===== config.mk =====
export PLATFORM = asap7
export DESIGN_NAME = change_dispenser
export DESIGN_NICKNAME = d
export VERILOG_FILES = /design/src/rtl/vending_pkg.sv /design/src/rtl/change_dispenser_coin_inventory.sv /design/src/rtl/change_dispenser.sv
export SDC_FILE = /design/constraint.sdc
export NUM_CORES = 1
export LEC_CHECK = 0
export ABC_AREA = 1
export BUFFER_PORTS_ARGS = -buffer_cell BUFx2_ASAP7_75t_R
export CORE_MARGIN = 1
export CORE_UTILIZATION = 62
export CORNER = WC
export DETAILED_ROUTE_END_ITERATION = 6
export PLACE_DENSITY_LB_ADDON = 0.3
export SETUP_SLACK_MARGIN = 5.0
export SYNTH_ARGS = -nofsm -noshare
export SYNTH_HDL_FRONTEND = slang
export SYNTH_SLANG_ARGS = --single-unit

===== constraint.sdc =====
# times in ps, capacitances in fF
create_clock -name clk -period 790 [get_ports clk]
set_input_delay 79 -clock clk [delete_from_list [all_inputs] [get_ports clk]]
set_output_delay 79 -clock clk [all_outputs]
set_load 2 [all_outputs]

===== src/rtl/vending_pkg.sv =====
// Shared vending-machine definitions: coin denominations, hopper encodings,
// dispenser state encoding and product prices.
package vending_pkg;

  localparam int NUM_HOPPERS = 5;

  localparam int DENOM_20 = 20;
  localparam int DENOM_10 = 10;
  localparam int DENOM_5  = 5;
  localparam int DENOM_2  = 2;
  localparam int DENOM_1  = 1;

  // Hopper bit order is {20,10,5,2,1}, MSB = largest coin.
  localparam logic [4:0] HOP_20 = 5'b10000;
  localparam logic [4:0] HOP_10 = 5'b01000;
  localparam logic [4:0] HOP_5  = 5'b00100;
  localparam logic [4:0] HOP_2  = 5'b00010;
  localparam logic [4:0] HOP_1  = 5'b00001;

  localparam int PRICE_25 = 25;
  localparam int PRICE_50 = 50;
  localparam int PRICE_75 = 75;

  typedef enum logic [1:0] {
    ST_IDLE,
    ST_SELECT,
    ST_REQ,
    ST_FINISH
  } disp_state_t;

  // Coin value of hopper bit position idx.
  function automatic int unsigned denom_of(input int idx);
    case (idx)
      4:       return DENOM_20;
      3:       return DENOM_10;
      2:       return DENOM_5;
      1:       return DENOM_2;
      default: return DENOM_1;
    endcase
  endfunction

endpackage


===== src/rtl/change_dispenser_coin_inventory.sv =====
// Five saturating stock counters, one per coin hopper, with registered
// empty flags in the same {20,10,5,2,1} bit order as the hopper requests.
module coin_inventory
  import vending_pkg::*;
#(
  parameter int CNT_W      = 6,
  parameter int INIT_COUNT = 20
) (
  input  logic       clk,
  input  logic       reset,
  input  logic       refill,
  input  logic [4:0] dec,
  input  logic [4:0] clr,
  output logic [4:0] empty
);

  localparam logic [CNT_W-1:0] INIT_VAL = CNT_W'(INIT_COUNT);

  logic [CNT_W-1:0] cnt      [NUM_HOPPERS];
  logic [CNT_W-1:0] cnt_next [NUM_HOPPERS];

  // Refill loads the base value first, so a coincident ejection still counts.
  always_comb begin
    for (int i = 0; i < NUM_HOPPERS; i++) begin
      // NOTE: each element gets a value on every path; a missing default here would infer a latch.
      cnt_next[i] = refill ? INIT_VAL : cnt[i];
      if (clr[i])
        cnt_next[i] = '0;
      else if (dec[i] && (cnt_next[i] != '0))
        cnt_next[i] = cnt_next[i] - 1'b1;
    end
  end

  always_ff @(posedge clk or posedge reset) begin
    if (reset) begin
      // NOTE: stock is architectural state, so the counter array is reset rather than left at power-up values.
      for (int i = 0; i < NUM_HOPPERS; i++) begin
        cnt[i]   <= INIT_VAL;
        empty[i] <= (INIT_VAL == '0);
      end
    end else begin
      // NOTE: non-blocking updates keep every counter sampling pre-edge values, independent of statement order.
      for (int i = 0; i < NUM_HOPPERS; i++) begin
        cnt[i]   <= cnt_next[i];
        empty[i] <= (cnt_next[i] == '0);
      end
    end
  end

endmodule


===== src/rtl/change_dispenser.sv =====
// Pays a change amount out of five coin hoppers, largest coin first, one coin
// per request/ack handshake; reports any unpaid shortfall and jammed hoppers.
module change_dispenser
  import vending_pkg::*;
#(
  parameter int AMT_W       = 8,
  parameter int CNT_W       = 6,
  parameter int INIT_COUNT  = 20,
  parameter int ACK_TIMEOUT = 16
) (
  input  logic             clk,
  input  logic             reset,
  input  logic [AMT_W-1:0] change_in,
  input  logic             change_valid,
  input  logic             refill,
  input  logic             hopper_ack,
  output logic [4:0]       hopper_req,
  output logic             busy,
  output logic             done,
  output logic [AMT_W-1:0] shortfall,
  output logic [4:0]       empty,
  output logic             fault
);

  localparam int WAIT_W = $clog2(ACK_TIMEOUT + 1);
  localparam logic [WAIT_W-1:0] WAIT_LAST = WAIT_W'(ACK_TIMEOUT - 1);

  disp_state_t      state, state_next;
  logic [AMT_W-1:0] remaining, remaining_next;
  logic [AMT_W-1:0] shortfall_next;
  logic [4:0]       hopper_req_next;
  logic [WAIT_W-1:0] wait_cnt, wait_next;
  logic             fault_next;
  logic [4:0]       pick;
  logic [4:0]       dec, clr;
  logic [AMT_W-1:0] cur_denom;

  coin_inventory #(
    .CNT_W      (CNT_W),
    .INIT_COUNT (INIT_COUNT)
  ) u_inventory (
    .clk    (clk),
    .reset  (reset),
    .refill (refill),
    .dec    (dec),
    .clr    (clr),
    .empty  (empty)
  );

  // Ascending scan: larger eligible coins overwrite smaller ones.
  always_comb begin
    pick = '0;
    for (int i = 0; i < NUM_HOPPERS; i++) begin
      if (!empty[i] && (AMT_W'(denom_of(i)) <= remaining)) begin
        pick    = '0;
        pick[i] = 1'b1;
      end
    end
  end

  always_comb begin
    cur_denom = '0;
    for (int i = 0; i < NUM_HOPPERS; i++)
      if (hopper_req[i]) cur_denom = AMT_W'(denom_of(i));
  end

  always_comb begin
    state_next      = state;
    remaining_next  = remaining;
    shortfall_next  = shortfall;
    hopper_req_next = hopper_req;
    wait_next       = wait_cnt;
    fault_next      = fault;
    dec             = '0;
    clr             = '0;

    // A timeout in the same cycle as refill still leaves the flag set.
    if (refill) fault_next = 1'b0;

    case (state)
      ST_IDLE: begin
        if (change_valid) begin
          remaining_next = change_in;
          shortfall_next = '0;
          state_next     = ST_SELECT;
        end
      end
      ST_SELECT: begin
        if (remaining == '0) begin
          state_next = ST_FINISH;
        end else if (pick == '0) begin
          shortfall_next = remaining;
          state_next     = ST_FINISH;
        end else begin
          hopper_req_next = pick;
          wait_next       = '0;
          state_next      = ST_REQ;
        end
      end
      ST_REQ: begin
        if (hopper_ack) begin
          remaining_next  = remaining - cur_denom;
          dec             = hopper_req;
          hopper_req_next = '0;
          state_next      = ST_SELECT;
        end else if (wait_cnt == WAIT_LAST) begin
          // Jammed hopper: write its stock off and carry on with smaller coins.
          fault_next      = 1'b1;
          clr             = hopper_req;
          hopper_req_next = '0;
          state_next      = ST_SELECT;
        end else begin
          wait_next = wait_cnt + 1'b1;
        end
      end
      ST_FINISH: state_next = ST_IDLE;
      default:   state_next = ST_IDLE;
    endcase
  end

  always_ff @(posedge clk or posedge reset) begin
    if (reset) begin
      state      <= ST_IDLE;
      remaining  <= '0;
      shortfall  <= '0;
      hopper_req <= '0;
      wait_cnt   <= '0;
      fault      <= 1'b0;
      busy       <= 1'b0;
      done       <= 1'b0;
    end else begin
      state      <= state_next;
      remaining  <= remaining_next;
      shortfall  <= shortfall_next;
      hopper_req <= hopper_req_next;
      wait_cnt   <= wait_next;
      fault      <= fault_next;
      busy       <= (state_next != ST_IDLE);
      done       <= (state_next == ST_FINISH);
    end
  end

endmodule


==> Word level (Yosys, flattened, before mapping) <==
Cells that the tools add are included.
{ "word_totals": {"mem_bits_rw": 0, "romBits": 0, "input_bits": 13, "latchBits": 0, "memories": 0, "ff_bits": 66} }
{ "classes": {"n_div": 0, "n_eq_ne": 13, "reduce_logical": 36, "magnitude_cmp": 5, "shift": 0, "add_sub_neg": 7, "mul": 0, "n_mux": 57, "bitwise_logic": 0} }
{ "op_table": {"columns": ["operator", "count"], "rows": [
  ["6-bit two-way mux", 15],
  ["5-bit two-way mux", 17],
  ["8-bit two-way mux", 9],
  ["8-bit one-hot mux with 2 select lines", 2],
  ["6-bit zero test", 5],
  ["6-bit nonzero test", 5],
  ["6-bit by 1-bit subtractor with 6-bit output, second input constant", 5],
  ["5-bit one-hot mux with 2 select lines", 2],
  ["2-bit inequality test, second input constant", 7],
  ["1-bit logical AND", 10],
  ["1-bit by 8-bit less-or-equal comparator with 1-bit output, first input constant", 1],
  ["2-bit by 8-bit less-or-equal comparator with 1-bit output, first input constant", 1],
  ["3-bit by 8-bit less-or-equal comparator with 1-bit output, first input constant", 1],
  ["4-bit by 8-bit less-or-equal comparator with 1-bit output, first input constant", 1],
  ["5-bit by 8-bit less-or-equal comparator with 1-bit output, first input constant", 1],
  ["8-bit zero test", 1],
  ["1-bit two-way mux", 8],
  ["2-bit one-hot mux with 4 select lines", 1],
  ["4-bit AND reduction", 2],
  ["2-bit nonzero test", 4],
  ["8-bit subtractor", 1],
  ["2-bit == test, second input constant", 3],
  ["2-bit two-way mux", 3],
  ["5-bit by 1-bit adder with 5-bit output, second input constant", 1],
  ["other kinds (8)", 12]
]} }

==> Depth between registers and ports, before layout <==
Gate-level depths: netlist of the first run.
{ "depth": {"depth_word": 12, "ltp_mapped": 13} }

==> Modules after synthesis <==
A second synthesis of the first run with hierarchy kept.
{ "hier_totals": {"cells_unflattened": 545, "hier_area_um2": 70.975} }
{ "by_module_without_submodules": {"columns": ["mod", "instances", "area_each_um2", "cells_per_inst", "seq_area_each_um2"], "rows": [
  ["coin_inventory", 1, 36.202, 270, 13.268],
  ["change_dispenser", 1, 34.773, 275, 11.751]
]} }

==> Worst setup path after synthesis of the first run <==
Ideal clock, no wire load.
{ "synth_timing": {"path_kind": "reg2reg", "start": "register hopper_req[2]", "end": "register remaining[4]", "arrival_ps": 555.6, "t_required_ps": 755.2, "path_slack_ps": 199.6, "path_buffers": 0, "path_stages_with_launch": 14, "path_cell_list": "DFFASRHQNx1 INVx2 AO21x1 AND3x1 NAND2x1 FAx1 INVx1 OAI21x1 NOR2x1 NOR2x1 FAx1 AND3x1 AO21x1 AO21x1"} }
{ "synth_between": {"elab_chain_len": 6} }
{ "synth_rtl": {"columns": ["element", "line", "text"], "rows": [
  ["start: declaration", "change_dispenser.sv:17", "output logic [4:0] hopper_req,"],
  ["start signal: assignment", "change_dispenser.sv:135", "hopper_req <= hopper_req_next;"],
  ["8-bit two-way mux (3 in series)", "change_dispenser.sv:64", "if (hopper_req[i]) cur_denom = AMT_W'(denom_of(i));"],
  ["8-bit subtractor", "change_dispenser.sv:102", "remaining_next = remaining - cur_denom;"],
  ["8-bit two-way mux", "change_dispenser.sv:101", "if (hopper_ack) begin"],
  ["8-bit one-hot mux with 2 select lines", "change_dispenser.sv:80", "case (state)"],
  ["end signal: assignment", "change_dispenser.sv:133", "remaining <= remaining_next;"],
  ["end: declaration", "change_dispenser.sv:29", "logic [AMT_W-1:0] remaining, remaining_next;"]
]} }
No other way between the ends. The select of a mux whose other input is x is not followed.
A chain may end at the register's enable or synchronous reset.

==> Final worst setup path of the first run <==
{ "layout_timing": {"start": "register hopper_req[2]", "end": "register remaining[5]"} }
The elaborated chain is that of the path after synthesis.

==> summary.md, run 1 <==
| Metric | Value |
|---|---|
| Status | finished clean |
| Share of cells above drive strength 1 | 25.1% |
| Post-synth top cells | INVx1 (77), DFFASRHQNx1 (66), NAND2x1 (66) |
| DR vias | 4513 |
| Critical Path AT | 695 ps |
| Slowest cell on the critical path | DFFASRHQNx1 |
| Power share of the clock group | 15.3% |
| Synth Flop Type | DFFASRHQNx1 |
| Fillers | 610 |
| Req. time, crit path | 858 ps |
| Synth area leader | DFFASRHQNx1 |
| Clk Tree Root Cell | BUFx2 |
| Tot GR Track Use | under 10% |
| Setup-failing EPs final | 0 |
| # hold bufs at CTS | 0 |
| CP Launch Type | flip-flop |
| Most frequent cell after synthesis | INVx1 |
| Comb power frac | 55.3% |
| Setup tns final | 0 ps |
| Initial Util | 62.8% |
| CTS tree | done |
| Synth cell types | 41 |
| PostCTS Resize Cnt | 0 |
| Worst vdd ir | 3170 uV |
| WS Path Type | flip-flop to flip-flop |
| Clk_skew | about 11 ps |
| Die Y | 12.6 um |
| Die width | between 10 and 15 um |
| PD cells | between 4000 and 5000 nW/um^2 |
| Worst Hold Class | input pin to flip-flop |
| Post-synth top area share | 35.8% |
| Hold depth | 3 |
| Critical path buffer and inverter count | 2 |
| PnR Total Power | ~0.32 mW |
| Final Wtd Congestion | 0.565 |
| CTS Buf Count | 9 |
| CP Max Fanout | 7 |
| M2 Wirelength | between 400 and 500 um |
| Routed wl M3 | 616 um |
| Worst rel slew slack | 31.8% |
| Ranking of synthesized cells by area | DFFASRHQNx1 (36%), OAI21x1 (10%), NAND2x1 (8.3%), NOR2x1 (5.5%), INVx1 (4.8%) |
| Top-level I/O count | 34 |
| Pin count of the biggest net entering global routing | 47 |
| Port Buffers | 33 |
| # nets final | 641 |
| DR iter-0 viols | about 50 |
| Tmin final | between 600 and 700 ps |
| DRC viols | 0 |
| Post-route antenna net violation count | 0 |
| Total core area | about 110 sq um |
| Area Growth Syn to Fin | 10.9% |
| DP HPWL | 944 um |
| Critical-path cell list | INVx2 -> AO21x1 -> AND3x1 -> NAND2x1 -> FAx1 -> INVx1 -> OAI21x1 -> NOR2x1 -> NOR2x1 -> FAx1 -> XOR2x2 -> OA211x2 -> AO21x1 |
| Synth Instances | 527 |
| ANT cells | 0 |
| Final hold vios | 0 |
| DR WL/cell | 1.64 um |
| Final wirelength | 1160 um |
| Vias per inst | 6.37 |
| P_sw | 0.155 mW |
| Global-route wire length before repair | 1980 um |
| CP Capture Type | flip-flop |
| Largest stage delay, worst path | 127 ps |
| Pint | roughly 0.16 mW |
| Clock Tree Buf Depth | 2 |
| Number of global-route vias before repair | 4389 |
| Clk slew on worst S/H paths | approximately 53 ps |
| Sequential power share | 29.3% |
| Unrepaired setup endpoints after global routing | false |
| Post-CTS Setup Bufs | 0 |
| Full die area | 159 sq um |
| Tcrit/Tclk final | 79.3% |
| Sw frac | 48.4% |
| Max-cap violation count | 0 |
| Ys async rst share | 100% |
| Register-to-Register Path Depth | 13 |
| Placement Setup Slack | 176 ps |
| Worst skew pair latency | about 96 ps |
| Core Util, Final | between 60% and 70% |
| WL M4 | between 90 and 100 um |
| H-tree levels | 3 |
| Syn Area/Cell | 0.133 sq um |
| Fmax achieved | 1600 MHz |
| Crit. path cell count | 13 |
| Clock sink count | 66 |
| GR Overflow Total | 0 |
| Fin. max-slew vios | 0 |
| Post-synthesis sequential area ratio | 35.8% |
| Tightest Pin Transition | 218 ps |
| DR pass1 iterations | 4 |
| Lkg Pwr | 844 nW |
| Ys Warns | 1 |
| Post-Syn Area | 70.0 sq um |
| CP delay by family, top | simple AND/OR/NAND/NOR gates |
| Final worst setup slack | 163 ps |
| Yosys reg bits | 66 |
| Standard-cell rows | 39 |
[metrics by stage]
step           instance area (sq um)  std cells  hold slack (ps)
3_5_place_dp                    76.1        692             82.7
5_1_grt                         77.6        708             2.81
2_1_floorplan                   72.8        592             79.2
3_3_place_gp                    76.1        692             81.8
4_1_cts                         77.6        708             9.06
6_report                        77.6        708             11.4
[kinds of logic after synthesis]
group | count (synthesis) | synth area share, %
XOR/XNOR | 16 | 3.69
AND/OR/NAND/NOR | 209 | 30.6
adder cells (fa/ha/maj) | 3 | 0.875
buffers and inverters | 111 | 9.02
AO/OA/AOI/OAI | 121 | 20.0
flip-flops | 66 | 35.8
other | 1 | 0.0625
[cell type report]
cell class	count	area (sq um)	area share [%]
inverters	99	4.84	6.24
clock buffers	15	1.43	1.84
tie cells	66	2.89	3.72
clock inverters	1	0.0729	0.0939
repair buffers	34	2.49	3.21
well taps	78	2.27	2.93
multi-input cells	349	38.6	49.7
flip-flops and latches	66	25.0	32.2
[registers in the layout (all words and copies together), names as in the netlist]
name               cells
u_inventory.cnt       30
done                   1
remaining              8
u_inventory.empty      5
shortfall              8
busy                   1
hopper_req             5
state                  2
wait_cnt               5
fault                  1
[power by group through the flow]
stage | sequential, mW | combinational [mW] | clock, mW
3_3_place_gp | 0.0949 | 0.174 | 0
5_1_grt | 0.0946 | 0.185 | 0.0521
4_1_cts | 0.0935 | 0.177 | 0.0494
3_5_place_dp | 0.0954 | 0.176 | 0
6_report | 0.0936 | 0.176 | 0.0490
2_1_floorplan | 0.0909 | 0.167 | 0
[layout by cell type, fill, tap and decap left out, drive strengths merged, types with 13 or more instances in the layout]
master     count
NAND2         74
BUF           49
DFFASRHQN     66
NAND3         13
AND2          27
AO21          17
AND3          21
XOR2          13
OAI21         62
AOI21         26
TIEHI         66
INV          100
NOR2          52
[per-layer routing]
metal,vias up,part of all wire [%],GRT usage (%)
M1,1774,-,-
M2,2485,35,20.2
M3,212,53,20.2
M4,42,8.1,2.22
M5,0,3.1,2.85
M6,0,0,0
M7,-,0,0
[tightest hold or removal path, cell delays in order]
cell,delay [ps]
BUFx2,24
OAI21x1,19
OAI21x1,14
[final timing paths]
| kind | to | startpoint | slack [ps] |
|---|---|---|---|
| worst max-delay path | remaining[5] | hopper_req[2] | 163 |
| worst min-delay path | remaining[7] | change_in[7] | 11 |
| worst max register to register | remaining[5] | hopper_req[2] | 163 |
| worst min register to register | wait_cnt[2] | wait_cnt[2] | 82 |
| max in group asynchronous | u_inventory.cnt[14] | reset | 569 |
| min in group asynchronous | u_inventory.cnt[7] | reset | 27 |
No activity file was read; power rests on OpenSTA's default activity.
==> run 2, diff against run 1 <==
==> constraint.sdc (replaced) <==
# times in ps, capacitances in fF
create_clock -name clk -period 604 [get_ports clk]
set_input_delay 60.4 -clock clk [delete_from_list [all_inputs] [get_ports clk]]
set_output_delay 60.4 -clock clk [all_outputs]
set_load 2 [all_outputs]
==> run 2 against run 1 <==
- power up 30%
- non-clock buffer count up 13
- combinational power up 35%
- core utilization up 0.60 points
- clock power up 16%
- largest power group unchanged
- highest routed layer unchanged
==> summary.md, run 2 (synthesis gave the netlist of run 1 again) <==
| Metric | Value |
|---|---|
| Status | finished clean |
| Final wirelength | 1160 um |
| Total core area | approximately 110 sq um |
| Clk slew on worst S/H paths | between 50 and 60 ps |
| Max-cap violation count | 0 |
| Unrepaired setup endpoints after global routing | false |
| Full die area | 159 sq um |
| Die Y | between 10 and 15 um |
| Clock sink count | 66 |
| Standard-cell rows | 39 |
| Placed cells | 703 |
| DR iter-0 viols | 54 |
| PostCTS Resize Cnt | 0 |
| Fillers | 602 |
| Die width | 12.6 um |
| CP Launch Type | flip-flop |
| DRC viols | 0 |
| Max reg flops | 30 |
| DR pass1 iterations | 6 |
| Worst Hold Class | input pin to flip-flop |
| Clk_skew | around 9.5 ps |
| Most frequent cells in the layout | INVx1 (76), NAND2x1 (66), DFFASRHQNx1 (66), TIEHIx1 (66), OAI21x1 (62) |
| Tcrit/Tclk final | between 90% and 100% |
| Placement Setup Slack | 44.6 ps |
| Final worst setup slack | 39.9 ps |
| Final Wtd Congestion | 0.552 |
| CTS Buf Count | 9 |
| Critical Path AT | roughly 630 ps |
| Pin count of the biggest net entering global routing | 40 |
| Initial Util | 62.8% |
| Worst vdd ir | 3980 uV |
| CP Max Fanout | 2 |
| ANT cells | 0 |
| Area Growth Syn to Fin | 11.9% |
| GR Overflow Total | 0 |
| Top-level I/O count | 34 |
| Fin. max-slew vios | 0 |
| CP Capture Type | flip-flop |
| Biggest regs | u_inventory.cnt x30, remaining x8, shortfall x8 |
| Port Buffers | 33 |
| Setup tns final | 0 ps |
| Clk Tree Root Cell | BUFx2 |
| DP HPWL | ~940 um |
| Tightest Pin Transition | 207 ps |
| # nets final | about 650 |
| Vias per inst | 6.41 |
| Worst skew pair latency | roughly 95 ps |
| Most common library cell in the layout ignoring fill and taps | INVx1 |
| PnR Total Power | 0.413 mW |
| Final hold vios | 0 |
| Clock Tree Buf Depth | 2 |
| Final non-filler cell total | between 700 and 800 |
| DR WL/cell | ~1.6 um |
| Req. time, crit path | around 670 ps |
| Lkg Pwr | between 800 and 900 nW |
| Global-route wire length before repair | roughly 2000 um |
| Tmin final | 564 ps |
| H-tree levels | 3 |
| Most flops, register | u_inventory.cnt |
| Setup-failing EPs final | 0 |
| Worst rel slew slack | 35.4% |
| DR vias | 4607 |
| Post-route antenna net violation count | 0 |
| CTS tree | done |
| Number of global-route vias before repair | about 4.4k |
| Share of cells above drive strength 1 | between 20% and 30% |
| Fmax achieved | 1770 MHz |
| PD cells | ~5300 nW/um^2 |
| Tot GR Track Use | 9.39% |
| WS Path Type | flip-flop to flip-flop |
-- run 2: cell types whose count changed in the layout (fill, tap and decap cells not counted) --
cell | before | now
BUFx2 | 45 | 57
BUFx10 | 1 | 0
INVx4 | 2 | 3
BUFx3 | 1 | 0
-- run 2: cell type report --
cell class | count | area [sq um] | share of cell area, %
clock buffer | 12 | 1.08 | 1.38
clock inverter | 2 | 0.160 | 0.205
inverter | 99 | 4.84 | 6.18
multi-input combinational | 349 | 38.6 | 49.3
sequential | 66 | 25.0 | 32.0
tap | 78 | 2.27 | 2.91
tie | 66 | 2.89 | 3.69
timing repair buffer | 47 | 3.43 | 4.38
-- run 2: repair_timing --
action                    4_1_cts  5_1_grt
hold buffers                    1        1
hold endpoints to repair        1        1
setup buffers                   0        0
-- run 2: worst paths after layout --
| kind | cells after the start | slack (ps) | start | end |
|---|---|---|---|---|
| worst max register to register | 13 | 40 | hopper_req[2] | remaining[4] |
| worst min register to register | 1 | 82 | wait_cnt[2] | wait_cnt[2] |
| min in group asynchronous | 3 | 31 | reset | state[0] |
| max in group asynchronous | 4 | 421 | reset | remaining[0] |
| worst max-delay path | 13 | 40 | hopper_req[2] | remaining[4] |
| worst min-delay path | 3 | 15 | change_in[4] | remaining[4] |
-- run 2: power by group --
group	internal [mW]	total [mW]	switching, mW	leakage (nW)
logic	0.0881	0.237	0.149	697
clock network	0.0228	0.0569	0.0340	18.5
registers	0.0989	0.119	0.0200	140
total	0.210	0.413	0.203	856
-- run 2: worst max-delay path, stage by stage (launching register included) --
cell,delay (ps)
DFFASRHQNx1,108
INVx2,19
AO21x1,25
AND3x1,46
NAND2x1,29
FAx1,35
INVx1,34
OAI21x1,25
NOR2x1,34
NOR2x1,26
FAx1,62
AND3x1,44
AO21x1,24
AO21x1,28
-- run 2: metrics by stage --
| stage | util, % | hold slack [ps] | cell area (sq um) |
|---|---|---|---|
| 6_report | 70.2 | 15.4 | 78.3 |
| 2_1_floorplan | - | 71.3 | 72.8 |
| 5_1_grt | 70.2 | 2.40 | 78.3 |
| 4_1_cts | 70.2 | 2.95 | 78.2 |
| 3_5_place_dp | 69.0 | 84.0 | 76.9 |
| 3_3_place_gp | 69.0 | 81.2 | 76.9 |
-- run 2: per-layer routing --
metal	wire [um]	track usage (%)
M2	428	21.7
M3	608	19.5
M4	95	1.85
M5	30	2.80
M6	0	0
M7	0	0
==> run 3, diff against run 2 <==
--- a/config.mk
+++ b/config.mk
@@ -7,7 +7,7 @@
 export LEC_CHECK = 0
 export ABC_AREA = 1
 export BUFFER_PORTS_ARGS = -buffer_cell BUFx2_ASAP7_75t_R
-export CORE_MARGIN = 1
+export CORE_MARGIN = 0.5
 export CORE_UTILIZATION = 62
 export CORNER = WC
 export DETAILED_ROUTE_END_ITERATION = 6
==> run 3 against run 2 <==
- cell area increased by 0.97%
- die area decreased by 15%
- final cell count increased by 0.56%
- clock-buffer cell count increased by 2
- non-clock buffer count increased by 2
- largest power group unchanged
- routed wire length increased by 1.5%
- setup slack got worse by 14 ps
==> summary.md, run 3 (synthesis gave the netlist of run 1 again) <==
| Metric | Value |
|---|---|
| Status | finished clean |
| Max reg flops | 30 |
| Global-route wire length before repair | 2020 um |
| Fmax achieved | 1730 MHz |
| GR Overflow Total | 0 |
| Worst vdd ir | 3500 uV |
| Die Y | 11.6 um |
| CP Max Fanout | 2 |
| Total core area | 111 sq um |
| Final Wtd Congestion | 0.554 |
| Most frequent cells in the layout | INVx1 (76), NAND2x1 (66), DFFASRHQNx1 (66), TIEHIx1 (66), OAI21x1 (62) |
| Core Util, Final | 71.3% |
| Critical Path AT | 649 ps |
| H-tree levels | 3 |
| Worst skew pair latency | 98 ps |
| M2 Wirelength | 408 um |
| Most flops, register | u_inventory.cnt |
| Routed wl M3 | 651 um |
| Pin count of the biggest net entering global routing | 34 |
| Initial Util | about 63% |
| Max Used Layer | M5 |
| Fin. max-slew vios | 0 |
| DP HPWL | 930 um |
| Clock Tree Buf Depth | 2 |
| Clk Tree Root Cell | BUFx2 |
| Tightest Pin Transition | 174 ps |
| Top-level I/O count | 34 |
| Number of global-route vias before repair | 4457 |
| Setup tns final | 0 ps |
| Hold EP | remaining[1] |
| DRC viols | 0 |
| Unrepaired setup endpoints after global routing | false |
| WS Path Type | flip-flop to flip-flop |
| Fillers | 589 |
| DR WL/cell | 1.63 um |
| ANT cells | 0 |
| Full die area | 135 sq um |
| PD cells | 5480 nW/um^2 |
| DR pass1 iterations | 3 |
| # nets final | 656 |
| Clk_skew | 10.7 ps |
| Final wirelength | around 1200 um |
| Worst R2R End | remaining[4] |
| CTS tree | done |
| Standard-cell rows | 39 |
| Register-to-Register Path Depth | 13 |
| Worst rel slew slack | 45.5% |
| Tcrit/Tclk final | 95.7% |
| CTS Buf Count | 9 |
| Biggest regs | u_inventory.cnt x30, remaining x8, shortfall x8 |
| DR vias | roughly 4.6k |
| Share of cells above drive strength 1 | 26.8% |
| Clk slew on worst S/H paths | 56 ps |
| Area Growth Syn to Fin | 13.0% |
| Worst r2r src | hopper_req[2] |
| Final hold vios | 0 |
| Hold depth | 3 |
| Setup-failing EPs final | 0 |
| Tot GR Track Use | around 12% |
| Req. time, crit path | 674 ps |
| Most common library cell in the layout ignoring fill and taps | INVx1 |
| R2R Setup Slk | 26 ps |
| CP Capture Type | flip-flop |
| Die width | 11.6 um |
| Clock sink count | 66 |
| Worst Hold Class | input pin to flip-flop |
| Post-route antenna net violation count | 0 |
| Tmin final | approximately 580 ps |
| Lkg Pwr | 872 nW |
| Max-cap violation count | 0 |
| Vias per inst | 6.31 |
| Port Buffers | 33 |
| CP Launch Type | flip-flop |
| Hold_sp | change_in[1] |
| DR iter-0 viols | 43 |
| WL M4 | 89 um |
-- run 3: cell count changes in the layout (fill, tap and decap cells not counted) --
cell / previous run / this run
BUFx6f: 0 / 1
BUFx10: 0 / 3
-- run 3: report_power, final --
group	internal, mW	total, mW	switching (mW)
sequential	0.0989	0.119	0.0199
clock	0.0378	0.0742	0.0363
combinational	0.0895	0.240	0.150
total	0.226	0.433	0.206
-- run 3: worst max-delay path, cell delays in order (launching register included) --
cell and delay, ps:
DFFASRHQNx1 109, INVx2 20, AO21x1 26, AND3x1 48, NAND2x1 29, FAx1 36, INVx1 35, OAI21x1 26
NOR2x1 36, NOR2x1 27, FAx1 63, AND3x1 44, AO21x1 24, AO21x1 28
-- run 3: worst max-delay path by stage --
stage / from / to / slack [ps] / cells past startpoint
after floorplan: hopper_req[2] / remaining[4] / 14 / 13
after global placement: hopper_req[3] / remaining[4] / 50 / 12
after detailed placement: hopper_req[3] / remaining[4] / 37 / 12
after CTS: hopper_req[3] / remaining[4] / 26 / 12
after global routing: hopper_req[2] / remaining[4] / 1 / 13
final: hopper_req[2] / remaining[4] / 26 / 13
-- run 3: stage by stage --
step	instances	hold slack (ps)	instance area [sq um]	worst slack, ps	power, mW
detailed placement	702	83.7	76.9	37.0	0.359
floorplan	592	71.3	72.8	13.6	0.337
global placement	702	81.1	76.9	50.3	0.355
finish	723	13.1	79.0	25.7	0.433
CTS	720	4.43	78.8	26.4	0.432
global route	723	3.77	79.0	1.45	0.452
-- run 3: final cells by class --
| cell class | count | area [sq um] | area share, % |
|---|---|---|---|
| Clock buffer | 14 | 1.62 | 2.05 |
| Clock inverter | 2 | 0.160 | 0.203 |
| Tie cell | 66 | 2.89 | 3.65 |
| Inverter | 99 | 4.84 | 6.12 |
| Sequential cell | 66 | 25.0 | 31.7 |
| Timing Repair Buffer | 49 | 3.65 | 4.61 |
| Tap cell | 78 | 2.27 | 2.88 |
| Multi-Input combinational cell | 349 | 38.6 | 48.8 |
-- run 3: metal layers --
layer	up-vias	track usage [%]
M1	1803	-
M2	2516	25.8
M3	208	25.4
M4	36	1.63
M5	0	3.70
M6	0	0
M7	-	0
-- run 3: repair_timing --
item | 4_1_cts | 5_1_grt
resized for setup | 0 | 0
hold buffers | 2 | 1
endpoints found under the setup margin | 0 | 1
hold endpoints to repair | 28 | 1
setup buffers | 0 | 2
